==> src/rtl/keypad_pkg.sv <==
// Shared types and helpers for the keypad digit-entry front end.
// Key lines are handled up to MAX_KEYS wide; callers zero-extend narrower vectors.
package keypad_pkg;

  localparam int DIGIT_W  = 4;
  localparam int MAX_KEYS = 16;

  typedef enum logic [1:0] {
    IDLE     = 2'd0,
    DEBOUNCE = 2'd1,
    HELD     = 2'd2,
    RELEASE  = 2'd3
  } key_state_t;

  function automatic logic onehot_valid(input logic [MAX_KEYS-1:0] code);
    int n;
    n = 0;
    for (int i = 0; i < MAX_KEYS; i++) begin
      n += int'(code[i]);
    end
    return (n == 1);
  endfunction

  function automatic logic [DIGIT_W-1:0] onehot_to_index(input logic [MAX_KEYS-1:0] code);
    logic [DIGIT_W-1:0] idx;
    idx = '0;
    for (int i = 0; i < MAX_KEYS; i++) begin
      if (code[i]) idx = DIGIT_W'(i);
    end
    return idx;
  endfunction

endpackage

==> src/rtl/keypad_debounce.sv <==
// Key-line synchroniser and press/release debounce FSM; emits one accept pulse per press.
//
//   state    | meaning
//   IDLE     | no key held, waiting for a single valid key
//   DEBOUNCE | valid key seen, counting identical samples down to zero
//   HELD     | digit accepted, waiting for all keys released
//   RELEASE  | keys released, counting zero samples before re-arming
module keypad_debounce
  import keypad_pkg::*;
#(
  parameter int NUM_KEYS        = 10,
  parameter int DEBOUNCE_CYCLES = 4
) (
  input  logic                clk,
  input  logic                reset,
  input  logic [NUM_KEYS-1:0] keypad_buttons,
  output logic                accept,
  output logic [DIGIT_W-1:0]  digit
);

  localparam int DW = (DEBOUNCE_CYCLES > 1) ? $clog2(DEBOUNCE_CYCLES) : 1;
  localparam logic [DW-1:0] DB_LOAD = DW'(DEBOUNCE_CYCLES - 1);

  logic [NUM_KEYS-1:0] sync1, sync2;
  logic [NUM_KEYS-1:0] code_q, code_n;
  logic [DW-1:0]       cnt, cnt_n;
  key_state_t          state, state_n;
  logic                sample_valid, sample_zero;

  always_ff @(posedge clk or posedge reset) begin
    if (reset) begin
      sync1  <= '0;
      sync2  <= '0;
      state  <= IDLE;
      code_q <= '0;
      cnt    <= '0;
    end else begin
      sync1  <= keypad_buttons;
      sync2  <= sync1;
      state  <= state_n;
      code_q <= code_n;
      cnt    <= cnt_n;
    end
  end

  assign sample_valid = onehot_valid(MAX_KEYS'(sync2));
  assign sample_zero  = (sync2 == '0);
  assign digit        = onehot_to_index(MAX_KEYS'(code_q));

  always_comb begin
    state_n = state;
    code_n  = code_q;
    cnt_n   = cnt;
    accept  = 1'b0;
    case (state)
      IDLE: begin
        if (sample_valid) begin
          state_n = DEBOUNCE;
          code_n  = sync2;
          cnt_n   = DB_LOAD;
        end
      end
      DEBOUNCE: begin
        if (sync2 == code_q) begin
          if (cnt == '0) begin
            accept  = 1'b1;
            state_n = HELD;
          end else begin
            cnt_n = cnt - 1'b1;
          end
        end else if (sample_valid) begin
          code_n = sync2;
          cnt_n  = DB_LOAD;
        end else begin
          state_n = IDLE;
        end
      end
      HELD: begin
        // invalid multi-key codes keep us here; only a full release re-arms
        if (sample_zero) begin
          state_n = RELEASE;
          cnt_n   = DB_LOAD;
        end
      end
      RELEASE: begin
        if (!sample_zero) begin
          state_n = HELD;
        end else if (cnt == '0) begin
          state_n = IDLE;
        end else begin
          cnt_n = cnt - 1'b1;
        end
      end
      default: state_n = IDLE;
    endcase
  end

endmodule

==> src/rtl/keypad_entry_buffer.sv <==
// Keypad digit-entry buffer: debounced digits shift into an N-digit register
// with saturating count, full handling, synchronous clear and idle auto-clear.
module keypad_entry_buffer
  import keypad_pkg::*;
#(
  parameter int NUM_KEYS        = 10,
  parameter int NUM_DIGITS      = 4,
  parameter int DEBOUNCE_CYCLES = 4,
  parameter int TIMEOUT_CYCLES  = 0,
  parameter int FULL_MODE       = 0
) (
  input  logic                              clk,
  input  logic                              reset,
  input  logic [NUM_KEYS-1:0]               keypad_buttons,
  input  logic                              clear_entry,
  output logic [DIGIT_W*NUM_DIGITS-1:0]     keypad_values,
  output logic                              shift_pulse,
  output logic [$clog2(NUM_DIGITS+1)-1:0]   digit_count,
  output logic                              entry_full,
  output logic                              timeout_pulse
);

  localparam int VW = DIGIT_W * NUM_DIGITS;
  localparam int CW = $clog2(NUM_DIGITS + 1);
  localparam int TW = (TIMEOUT_CYCLES > 1) ? $clog2(TIMEOUT_CYCLES) : 1;
  localparam logic [CW-1:0] FULL_CNT = CW'(NUM_DIGITS);
  localparam logic [TW-1:0] TMR_LOAD = (TIMEOUT_CYCLES > 0) ? TW'(TIMEOUT_CYCLES - 1) : '0;

  logic               accept;
  logic [DIGIT_W-1:0] digit;
  logic [TW-1:0]      timer;
  logic               do_shift, fire;

  keypad_debounce #(
    .NUM_KEYS        (NUM_KEYS),
    .DEBOUNCE_CYCLES (DEBOUNCE_CYCLES)
  ) u_debounce (
    .clk            (clk),
    .reset          (reset),
    .keypad_buttons (keypad_buttons),
    .accept         (accept),
    .digit          (digit)
  );

  assign entry_full = (digit_count == FULL_CNT);
  assign do_shift   = accept && !(entry_full && (FULL_MODE != 0));
  // an accept in the expiry cycle restarts the timer instead of clearing
  assign fire       = (TIMEOUT_CYCLES > 0) && (digit_count != '0) && (timer == '0) && !accept;

  always_ff @(posedge clk or posedge reset) begin
    if (reset) begin
      keypad_values <= '0;
      digit_count   <= '0;
      timer         <= TMR_LOAD;
      shift_pulse   <= 1'b0;
      timeout_pulse <= 1'b0;
    end else begin
      shift_pulse   <= 1'b0;
      timeout_pulse <= 1'b0;
      if (clear_entry) begin
        keypad_values <= '0;
        digit_count   <= '0;
        timer         <= TMR_LOAD;
      end else if (accept) begin
        timer <= TMR_LOAD;
        if (do_shift) begin
          keypad_values <= (keypad_values << DIGIT_W) | VW'(digit);
          shift_pulse   <= 1'b1;
          if (digit_count != FULL_CNT) digit_count <= digit_count + 1'b1;
        end
      end else if (fire) begin
        keypad_values <= '0;
        digit_count   <= '0;
        timer         <= TMR_LOAD;
        timeout_pulse <= 1'b1;
      end else if ((digit_count != '0) && (timer != '0)) begin
        timer <= timer - 1'b1;
      end
    end
  end

endmodule

==> config.mk <==
export PLATFORM = ihp-sg13g2
export DESIGN_NAME = keypad_entry_buffer
export DESIGN_NICKNAME = d
export VERILOG_FILES = /design/src/rtl/keypad_pkg.sv /design/src/rtl/keypad_debounce.sv /design/src/rtl/keypad_entry_buffer.sv
export SDC_FILE = /design/constraint.sdc
export NUM_CORES = 1
export LEC_CHECK = 0
export ABC_AREA = 1
export BUFFER_PORTS_ARGS = -buffer_cell sg13g2_buf_2
export CORE_MARGIN = 25
export CORE_UTILIZATION = 25
export DETAILED_ROUTE_END_ITERATION = 7
export SYNTH_ARGS = -nofsm -noshare
export SYNTH_HDL_FRONTEND = slang
export SYNTH_SLANG_ARGS = --single-unit
==> constraint.sdc <==
create_clock -name clk -period 1.7 [get_ports clk]
set_clock_uncertainty 0.2 [all_clocks]
set_input_delay 0.51 -clock clk [delete_from_list [all_inputs] [get_ports clk]]
set_output_delay 0.51 -clock clk [all_outputs]
set_load 0.02 [all_outputs]
; Word level (Yosys, flattened, before mapping)
; Cells that the tools add are included.
[op_classes]
n_addsub = 11
multipliers = 0
div = 0
n_lt_le_gt_ge = 0
eq_ne = 14
shifts = 0
muxes = 35
bitwise_logic = 1
n_reduce_logical = 10
[op_table]
columns = op, n
row1 = 32-bit by 2-bit adder with 32-bit output, 8
row2 = "32-bit by 2-bit == test with 1-bit output, second input constant", 1
row3 = 16-bit two-way mux, 2
row4 = 2-bit two-way mux, 13
row5 = 3-bit two-way mux, 7
row6 = 10-bit two-way mux, 2
row7 = 10-bit one-hot mux with 2 select lines, 1
row8 = 16-bit by 4-bit OR with 16-bit output, 1
row9 = 2-bit one-hot mux with 4 select lines, 2
row10 = "3-bit inequality test, second input constant", 4
row11 = 10-bit == test, 1
row12 = 10-bit logical NOT, 1
row13 = 4-bit two-way mux, 2
row14 = 1-bit two-way mux, 6
row15 = "2-bit by 1-bit inequality test with 1-bit output, second input constant", 3
row16 = 2-bit AND reduction, 3
row17 = 2-bit nonzero test, 3
row18 = 5-bit AND reduction, 1
row19 = "2-bit == test, second input constant", 2
row20 = 2-bit logical NOT, 2
row21 = "3-bit by 1-bit adder with 3-bit output, second input constant", 1
row22 = "3-bit == test, second input constant", 1
row23 = 1-bit by 1-bit adder with 2-bit output, 1
row24 = "2-bit by 1-bit == test with 1-bit output, second input constant", 1
row25 = other kinds (2), 2
[totals]
regBits = 54
latchBits = 0
ramBits = 0
romBits = 0
output_inout_bits = 22
elab_cells = 79
memories = 0

; Depth between registers and ports, before layout
; Gate-level depths: netlist of run 1.
[depth]
depth_word = 13
ltp_mapped = 20
ltp_nobuf = 20

; Hierarchy
; A second synthesis of run 1 with hierarchy kept.
[hier_totals]
cells_unflattened = 256
area_unflattened_um2 = 4427.0
[by_module_without_submodules]
columns = mod, instances, cells_per_inst, area_each_um2, seq_area_each_um2
row1 = keypad_debounce, 1, 166, 2890.2, 1665.6
row2 = keypad_entry_buffer, 1, 90, 1536.8, 979.8

; Worst setup path before layout of run 1
; No wires, ideal clock.
[synth_timing]
path_kind = register to register
from = reg u_debounce.sync2[0]
to = reg u_debounce.code_q[6]
setup_time_ns = 0.122
arrival_ns = 1.326
required_time_ns = 1.378
setup_slack_ns = 0.052
stages_incl_launch_ff = 16
synth_period_minus_slack_ns = 1.648
path_cell_list = dfrbpq_1 inv_4 nand2_2 nand3_1 nand2_1 nand2_1 nand3_1 nand2_1 nand2_2 nand3_1 nand2_1 nor2b_2 nand4_1 buf_4 nand2_2 o21ai_1
[synth_between]
elab_chain_len = 13
[synth_rtl]
columns = item, line
row1 = "start, declared", keypad_debounce.sv:24  ; logic [NUM_KEYS-1:0] sync1, sync2;
row2 = "start signal, assigned", keypad_debounce.sv:39  ; sync2 <= sync1;
row3 = 1-bit by 1-bit adder with 2-bit output, keypad_pkg.sv:19  ; n += int'(code[i]);
row4 = 32-bit by 2-bit adder with 32-bit output (8 in a row), keypad_pkg.sv:19
row5 = 32-bit by 2-bit == test with 1-bit output, keypad_pkg.sv:21  ; return (n == 1);
row6 = 10-bit two-way mux (2 in a row), n/a
row7 = 10-bit one-hot mux with 2 select lines, n/a
row8 = "end signal, assigned", keypad_debounce.sv:41  ; code_q <= code_n;
row9 = "end, declared", keypad_debounce.sv:25  ; logic [NUM_KEYS-1:0] code_q, code_n;
; Parallel ways exist; a longest one is shown, timed or not. The select of a mux whose other input is x is not followed.
; A chain may end at the register's enable or synchronous reset.

; Final worst setup path of run 1
[layout_timing]
from = reg u_debounce.sync2[0]
to = reg u_debounce.code_q[1]
; The elaborated chain is that of the path after synthesis.

==> run_results.csv, run 1 <==
group,metric,value,unit
status,status,"finished, violations left",
status,violations,"negative setup slack",
placed_design,dp_hpwl,6120,um
worst_setup_path,r2r_setup_slack,-150,ps
logic_synthesis,synth_cell_type_count,28,
timing,rsz0062_at_grt,"yes",
route,dr_wl_metal4,183,um
route,drtIter0Drc,95,
cts,clk_path_buf_depth,2,
worst_setup_path,end_kind,"flip-flop",
cts,cts_max_level,3,
timing,max_freq,540,MHz
worst_setup_path,crit_start,"u_debounce.sync2[0]",
timing,drv_fanout,0,
final_layout,antenna_cells,0,
placed_design,post-place-ws,-91.5,ps
final_layout,nets,396,
power_and_ir_drop,peakVddDrop,7.64,mV
cts,path_clk_slew,50,ps
worst_setup_path,crit_arrival,1760,ps
cts,cts_tree,"built",
power_and_ir_drop,cellLeakagePower,733,nW
logic_synthesis,yosysWarnings,1,
worst_setup_path,worst-path-buf-inv,8,
route,metal3_length,3830,um
route,drt_pass1_iterations,4,
logic_synthesis,postSynthCellCount,264,
logic_synthesis,ys_seq_area_frac,0.601,
final_layout,drive_gt1_frac,0.277,
worst_setup_path,crit_fanout,8,
worst_setup_path,cp_top_family,"simple AND/OR/NAND/NOR gates",
route,wl_per_cell,21.3,um
cts,clock-sinks,54,
grt,grt_pass1_vias,2133,
worst_setup_path,worst-path-stages,16,
cts,clock_latency,230,ps
timing,worstMarginPinSlew,193,ps
placed_design,place_congestion,0.507,
route,vias,2100,
worst_setup_path,crit_top_cell,"buf_1",
worst_setup_path,critical_path_class,"flip-flop to flip-flop",
worst_setup_path,required,1610,ps
worst_setup_path,cp-start-kind,"flip-flop",
worst_setup_path,cpPeakStageDelay,210,ps
grt,grt_pass1_wl,12900,um
floorplanning,dieArea,33400,um^2
grt,grt_util_all_layers,0.0336,
logic_synthesis,syn_avg_cell_area,16.7,um^2
floorplanning,num_rows,34,
timing,drv_slew,0,
timing,setup_viol,24,
hold_path,holdCritPathClass,"flip-flop to flip-flop",
worst_setup_path,worstPathCellList,"inv_4, nand2_2, nand3_1, buf_1, buf_1, buf_1, buf_1, buf_1, nand4_1, nor2_1, nand2_1, nor2b_2, nand4_1, buf_4, buf_8, o21ai_1",
timing,worst_hold_slack,102,ps
final_layout,utilization,0.334,
timing,slew_headroom,0.923,
route,ant_nets,0,
logic_synthesis,syn_nets,277,
placed_design,dp.cells,344,
route,wl_metal2,4140,um
floorplanning,nWellTaps,0,
worst_setup_path,reg2regPathDepth,16,
logic_synthesis,yosys_register_bits,54,
grt,antenna_found_initial,0,
floorplanning,core-area,17000,um^2
worst_setup_path,r2r-start,"u_debounce.sync2[0]",
floorplanning,die_w,183,um
timing,final-hold-violation-count,0,
timing,finalCriticalPeriod,1850,ps
timing,layout_worst_path_cycle_share,1.09,
final_layout,area_growth_syn_to_layout,28.7,%
final_layout,stdcell_count,383,
cts,cts_buffers,9,
route,remaining_drc_errors,0,
placed_design,io_buffer_count,33,
floorplanning,fp.dieH,183,um
grt,grt_max_degree,9,
cts,clockRootBuffer,"buf_4",
route,routed_wl,8150,um
route,via_per_inst,5.48,
worst_setup_path,slowest_stage,"dfrbpq_2",
logic_synthesis,netlist_area,4410,um^2
timing,fin_ws,-152,ps
worst_setup_path,crit_path_end,"u_debounce.code_q[1]",
flow_run,drv_cap,0,
worst_setup_path,r2r-end,"u_debounce.code_q[1]",
power_and_ir_drop,p_per_area,563,nW/um^2
floorplanning,io_pins,35,
grt,overflow,0,
floorplanning,initial_core_util,0.260,
tightest hold or removal path, delay by kind of cell, from the launching register on:
kind | cells | cell delay, ps
flops | 1 | 190
simple gates | 1 | 40
compound gates | 1 | 40
routing by layer:
metal | vias up | GRT usage | part of all wire
Metal4 | 0 | 0 | 0.022
Metal1 | 1127 | - | -
Metal3 | 41 | 0.0586 | 0.47
Metal5 | - | 0 | 0
Metal2 | 932 | 0.0778 | 0.51
sequential cells by signal (all words and copies together) (netlist names):
name / count
keypad_values: 16
u_debounce.code_q: 10
u_debounce.sync1: 10
u_debounce.sync2: 10
digit_count: 3
u_debounce.cnt: 2
u_debounce.state: 2
shift_pulse: 1
repair_timing:
action / in CTS / in global routing
resized for setup: 12 / 24
setup buffers: 13 / 5
hold buffers: 10 / 0
pin swaps: 11 / 15
endpoints found under the hold margin: 10 / 0
endpoints found under the setup margin: 15 / 33
kinds of logic after synthesis:
kind of cell,count (synthesis),share of synthesized area
AO/OA/AOI/OAI,49,0.106
XOR/XNOR,5,0.0165
buffers and inverters,46,0.0663
flip-flops,54,0.601
other,1,0.00165
AND/OR/NAND/NOR,109,0.209
area by class of cell:
type	instances	area, um^2
fillers	1116	11300
flip-flops and latches	54	2650
tie cells	1	7.26
inverters	42	261
repair buffers	112	1060
clock inverters	2	10.9
multi-input cells	163	1550
clock buffers	9	131
cells in the final DEF, fill, tap and decap left out:
cell type / synthesis / layout
buf_1: 1 / 54
dfrbpq_1: 54 / 52
buf_2: 1 / 42
inv_1: 38 / 36
o21ai_1: 34 / 34
nand2_1: 46 / 31
nand2_2: 15 / 30
nor2_1: 18 / 15
nand3_1: 12 / 12
buf_4: 2 / 11
dlygate4sd3_1: 0 / 10
a22oi_1: 6 / 6
inv_4: 3 / 5
a21oi_1: 6 / 4
buf_8: 0 / 4
xnor2_1: 3 / 3
nor3_1: 5 / 3
nand4_1: 3 / 3
nor2_2: 0 / 3
inv_2: 1 / 3
a21oi_2: 1 / 3
nor2b_1: 3 / 3
nand2b_1: 2 / 2
xor2_1: 2 / 2
nor3_2: 0 / 2
a21o_1: 2 / 2
dfrbpq_2: 0 / 2
and4_1: 1 / 1
nor2b_2: 1 / 1
nor4_1: 1 / 1
and2_1: 1 / 1
nand3b_1: 1 / 1
tielo: 1 / 1
synthesized netlist by cell type:
cell | instances | area (um^2)
dfrbpq_1 | 54 | 2650
nand2_1 | 46 | 334
inv_1 | 38 | 207
o21ai_1 | 34 | 308
nor2_1 | 18 | 131
nand2_2 | 15 | 163
nand3_1 | 12 | 109
a21oi_1 | 6 | 54.4
a22oi_1 | 6 | 65.1
nor3_1 | 5 | 45.4
inv_4 | 3 | 32.7
nand4_1 | 3 | 32.7
nor2b_1 | 3 | 27.2
xnor2_1 | 3 | 43.5
a21o_1 | 2 | 25.4
buf_4 | 2 | 29.0
nand2b_1 | 2 | 18.1
xor2_1 | 2 | 29.0
a21oi_2 | 1 | 14.5
and2_1 | 1 | 9.07
and4_1 | 1 | 14.5
buf_1 | 1 | 7.26
buf_2 | 1 | 9.07
inv_2 | 1 | 7.26
nand3b_1 | 1 | 12.7
nor2b_2 | 1 | 12.7
nor4_1 | 1 | 10.9
tielo | 1 | 7.26
how the worst min path moves through the flow:
stage                                   start                  end  slack, ps  depth (start not counted)
after global routing        keypad_values[14]    keypad_values[14]        120                          2
final                       keypad_values[14]    keypad_values[14]        100                          2
after global placement    u_debounce.sync1[6]  u_debounce.sync2[6]        -20                          0
after floorplan           u_debounce.sync1[0]  u_debounce.sync2[0]        -20                          0
after detailed placement  u_debounce.sync1[6]  u_debounce.sync2[6]        -20                          0
after CTS                   keypad_values[14]    keypad_values[14]        100                          2
report_power, final:
part	total (W)	switching (W)	internal, W
clock network	0.000460	0.000260	0.000199
logic	0.000701	0.000385	0.000316
registers	0.00203	0.0000862	0.00195
metrics by stage:
step | setup TNS (ps) | cell area (um^2) | total power, W
after global routing | -5550 | 5670 | 0.00336
final | -2220 | 5670 | 0.00319
after floorplan | 0 | 4410 | 0.00247
after detailed placement | -924 | 5090 | 0.00269
after global placement | -390 | 5090 | 0.00266
after CTS | -202 | 5530 | 0.00318
Power figures use the tool's default switching activity.
==> inputs of run 2 (changes only) <==
ABC_AREA = default   (was 1)
==> run 2 against run 1 <==
  * The run ends with negative hold slack unresolved
  * Die area rose by 0.51%
  * Routed wire length fell by 3.5%
  * Area after synthesis rose by 0.70%
  * Critical path depth fell by 8
  * Flip-flop and latch count did not move
  * Maximum frequency rose by 16%
  * Cell area fell by 8.1%
  * Synthesized cell count fell by 14%
  * Global-route usage fell by 0.077 points
==> run_results.csv, run 2 <==
group,metric,value,unit
status,status,"finished, violations left",
status,violations,"negative hold slack",
floorplanning,fp.dieH,183,um
timing,max_freq,626,MHz
cts,clk_path_buf_depth,2,
final_layout,final_cell_mix,"44 x dfrbpq_1, 36 x buf_2, 30 x nand2_1, 30 x buf_1, 20 x a21oi_1",
floorplanning,dieArea,33600,um^2
timing,setup_viol,0,
cts,path_clk_slew,50,ps
grt,grt_max_degree,9,
floorplanning,io_pins,35,
route,wl_per_cell,25.7,um
worst_setup_path,reg2regPathDepth,8,
route,drtIter0Drc,97,
floorplanning,num_rows,34,
logic_synthesis,netlist_area,4440,um^2
logic_synthesis,synth.area.top_cells,"dfrbpq_1 60%, nand2_1 4.9%, xnor2_1 4.3%",
logic_synthesis,syn_nets,241,
placed_design,io_buffer_count,33,
logic_synthesis,synth_top_cell_by_area,"dfrbpq_1",
logic_synthesis,syn_avg_cell_area,19.5,um^2
floorplanning,die_w,183,um
route,dr_wl_metal4,249,um
worst_setup_path,required,1610,ps
hold_path,min_to,"u_debounce.sync2[5]",
power_and_ir_drop,p_comb_frac,0.119,
cts,cts_max_level,3,
power_and_ir_drop,swShare,0.184,
route,via_per_inst,6.16,
power_and_ir_drop,power.share.clock,0.170,
timing,layout_worst_path_cycle_share,0.939,
final_layout,nets,319,
final_layout,utilization,0.306,
logic_synthesis,synthTopCellsByCount,"54 x dfrbpq_1, 30 x nand2_1, 20 x a21oi_1, 18 x nor2_1, 13 x xnor2_1",
timing,worst_hold_slack,-3.25,ps
timing,slew_headroom,0.907,
cts,clock_latency,240,ps
grt,grt_pass1_vias,1904,
grt,overflow,0,
power_and_ir_drop,switchingPower,0.000509,W
worst_setup_path,slowest_stage,"dfrbpq_2",
timing,drv_slew,0,
final_layout,register_area,2660,um^2
logic_synthesis,netlist.area_leader.share,0.596,
final_layout,largest_register_ffs,16,
logic_synthesis,yosysWarnings,1,
power_and_ir_drop,p_per_area,530,nW/um^2
placed_design,dp_hpwl,5970,um
final_layout,final_common_cell,"dfrbpq_1",
hold_path,whs_path_depth,0,
hold_path,min_from,"u_debounce.sync1[5]",
worst_setup_path,cp-start-kind,"flip-flop",
worst_setup_path,critical_path_class,"flip-flop to flip-flop",
logic_synthesis,ys_seq_area_frac,0.596,
route,wl_metal2,4230,um
worst_setup_path,worstPathCellList,"xnor2_1, nand4_1, nor4_2, and3_2, buf_8, buf_1, nand2_1, a21oi_1",
flow_run,drv_cap,0,
worst_setup_path,end_kind,"flip-flop",
worst_setup_path,crit_fanout,7,
route,remaining_drc_errors,0,
final_layout,multi_input_area,1580,um^2
grt,grt_pass1_wl,12300,um
worst_setup_path,r2r-end,"keypad_values[13]",
logic_synthesis,synth_ff_type,"dfrbpq_1",
cts,clockRootBuffer,"buf_4",
floorplanning,nWellTaps,0,
logic_synthesis,yosys_register_bits,54,
cts,cts_tree,"built",
final_layout,fillCellCount,1129,
floorplanning,initial_core_util,0.261,
timing,finalCriticalPeriod,1600,ps
final_layout,regMostFlops,"keypad_values",
timing,final-hold-violation-count,2,
route,metal3_length,3390,um
power_and_ir_drop,seq_power_share,0.712,
placed_design,place_congestion,0.497,
worst_setup_path,r2r-start,"u_debounce.sync2[8]",
power_and_ir_drop,internal_power,0.00225,W
worst_setup_path,r2r_setup_slack,100,ps
logic_synthesis,postSynthCellCount,228,
final_layout,area_growth_syn_to_layout,17.5,%
route,vias,1884,
route,drt_pass1_iterations,4,
power_and_ir_drop,peakVddDrop,8.87,mV
grt,antenna_found_initial,0,
final_layout,drive_gt1_frac,0.219,
timing,fin_setup_tns,0,ps
worst_setup_path,cpPeakStageDelay,230,ps
logic_synthesis,synth_cell_type_count,27,
floorplanning,core-area,17000,um^2
timing,worstMarginPinSlew,233,ps
route,ant_nets,0,
route,routed_wl,7870,um
timing,drv_fanout,0,
cts,cts_buffers,9,
cts,clock-sinks,54,
power_and_ir_drop,cellLeakagePower,761,nW
hold_path,holdCritPathClass,"flip-flop to flip-flop",
worst_setup_path,crit_arrival,1510,ps
power_and_ir_drop,total_power,0.00276,W
grt,grt_util_all_layers,0.0329,
final_layout,antenna_cells,0,
logic_synthesis,synthMostInstantiatedCell,"dfrbpq_1",
-- run 2: cell count changes in the layout (fill, tap and decap cells not counted), moves of 10 or more --
cell | previous run | this run
xnor2_1 | 3 | 13
nand2_2 | 30 | 0
a21oi_1 | 4 | 20
o21ai_1 | 34 | 11
buf_1 | 54 | 30
mux2_1 | 0 | 10
inv_1 | 36 | 12
-- run 2: layout make-up --
type                    instances  share of cell area
clock buffers                   9              0.0251
inverters                      11              0.0118
multi-input cells             152               0.303
tie cells                       1             0.00139
repair buffers                 77               0.145
flip-flops and latches         54               0.511
clock inverters                 2             0.00209
-- run 2: worst max-delay path by stage --
stage	startpoint	endpoint	slack (ps)	cells past startpoint
after floorplan	u_debounce.sync2[0]	u_debounce.code_q[5]	70	8
after global placement	u_debounce.sync2[6]	digit_count[1]	60	8
after detailed placement	u_debounce.sync2[9]	u_debounce.code_q[8]	30	7
after CTS	u_debounce.sync2[9]	u_debounce.code_q[3]	20	7
after global routing	u_debounce.sync2[7]	keypad_values[10]	-20	8
final	u_debounce.sync2[8]	keypad_values[13]	100	8
-- run 2: power groups by stage --
stage	registers [W]	logic, W	clock network [W]
finish	0.00196	0.000327	0.000469
global route	0.00198	0.000362	0.000526
CTS	0.00196	0.000311	0.000491
global placement	0.00198	0.000297	0
floorplan	0.00197	0.000215	0
detailed placement	0.00198	0.000303	0
-- run 2: stage by stage --
step | area (um^2) | cells | setup slack (ps)
3_5_place_dp | 4910 | 285 | 28.0
6_report | 5210 | 306 | 104
5_1_grt | 5210 | 306 | -16.6
2_1_floorplan | 4440 | 228 | 67.8
4_1_cts | 5130 | 301 | 17.7
3_3_place_gp | 4910 | 285 | 62.1
-- run 2: kinds of logic after synthesis --
family | share of synthesized area
flops | 0.596
compound gates | 0.0785
other cells | 0.00164
simple gates | 0.171
mux | 0.0409
xor+xnor | 0.0622
buf+inv | 0.0491
-- run 2: timing repair --
item	in CTS	in global routing
hold endpoints to repair	5	0
hold buffers	5	0
resized for setup	0	13
setup buffers	0	5
setup endpoints to repair	0	30
-- run 2: critical path: cells and delay by family, from the launching register on --
kind | cells | cell delay (ps)
compound gates | 1 | 80
flops | 1 | 230
xor+xnor | 1 | 110
buf+inv | 2 | 190
simple gates | 4 | 650
-- run 2: layer usage --
layer | vias to the layer above | GRT usage
Metal3 | 58 | 0.0519
Metal5 | - | 0
Metal4 | 2 | 0.00120
Metal1 | 975 | -
Metal2 | 849 | 0.0817
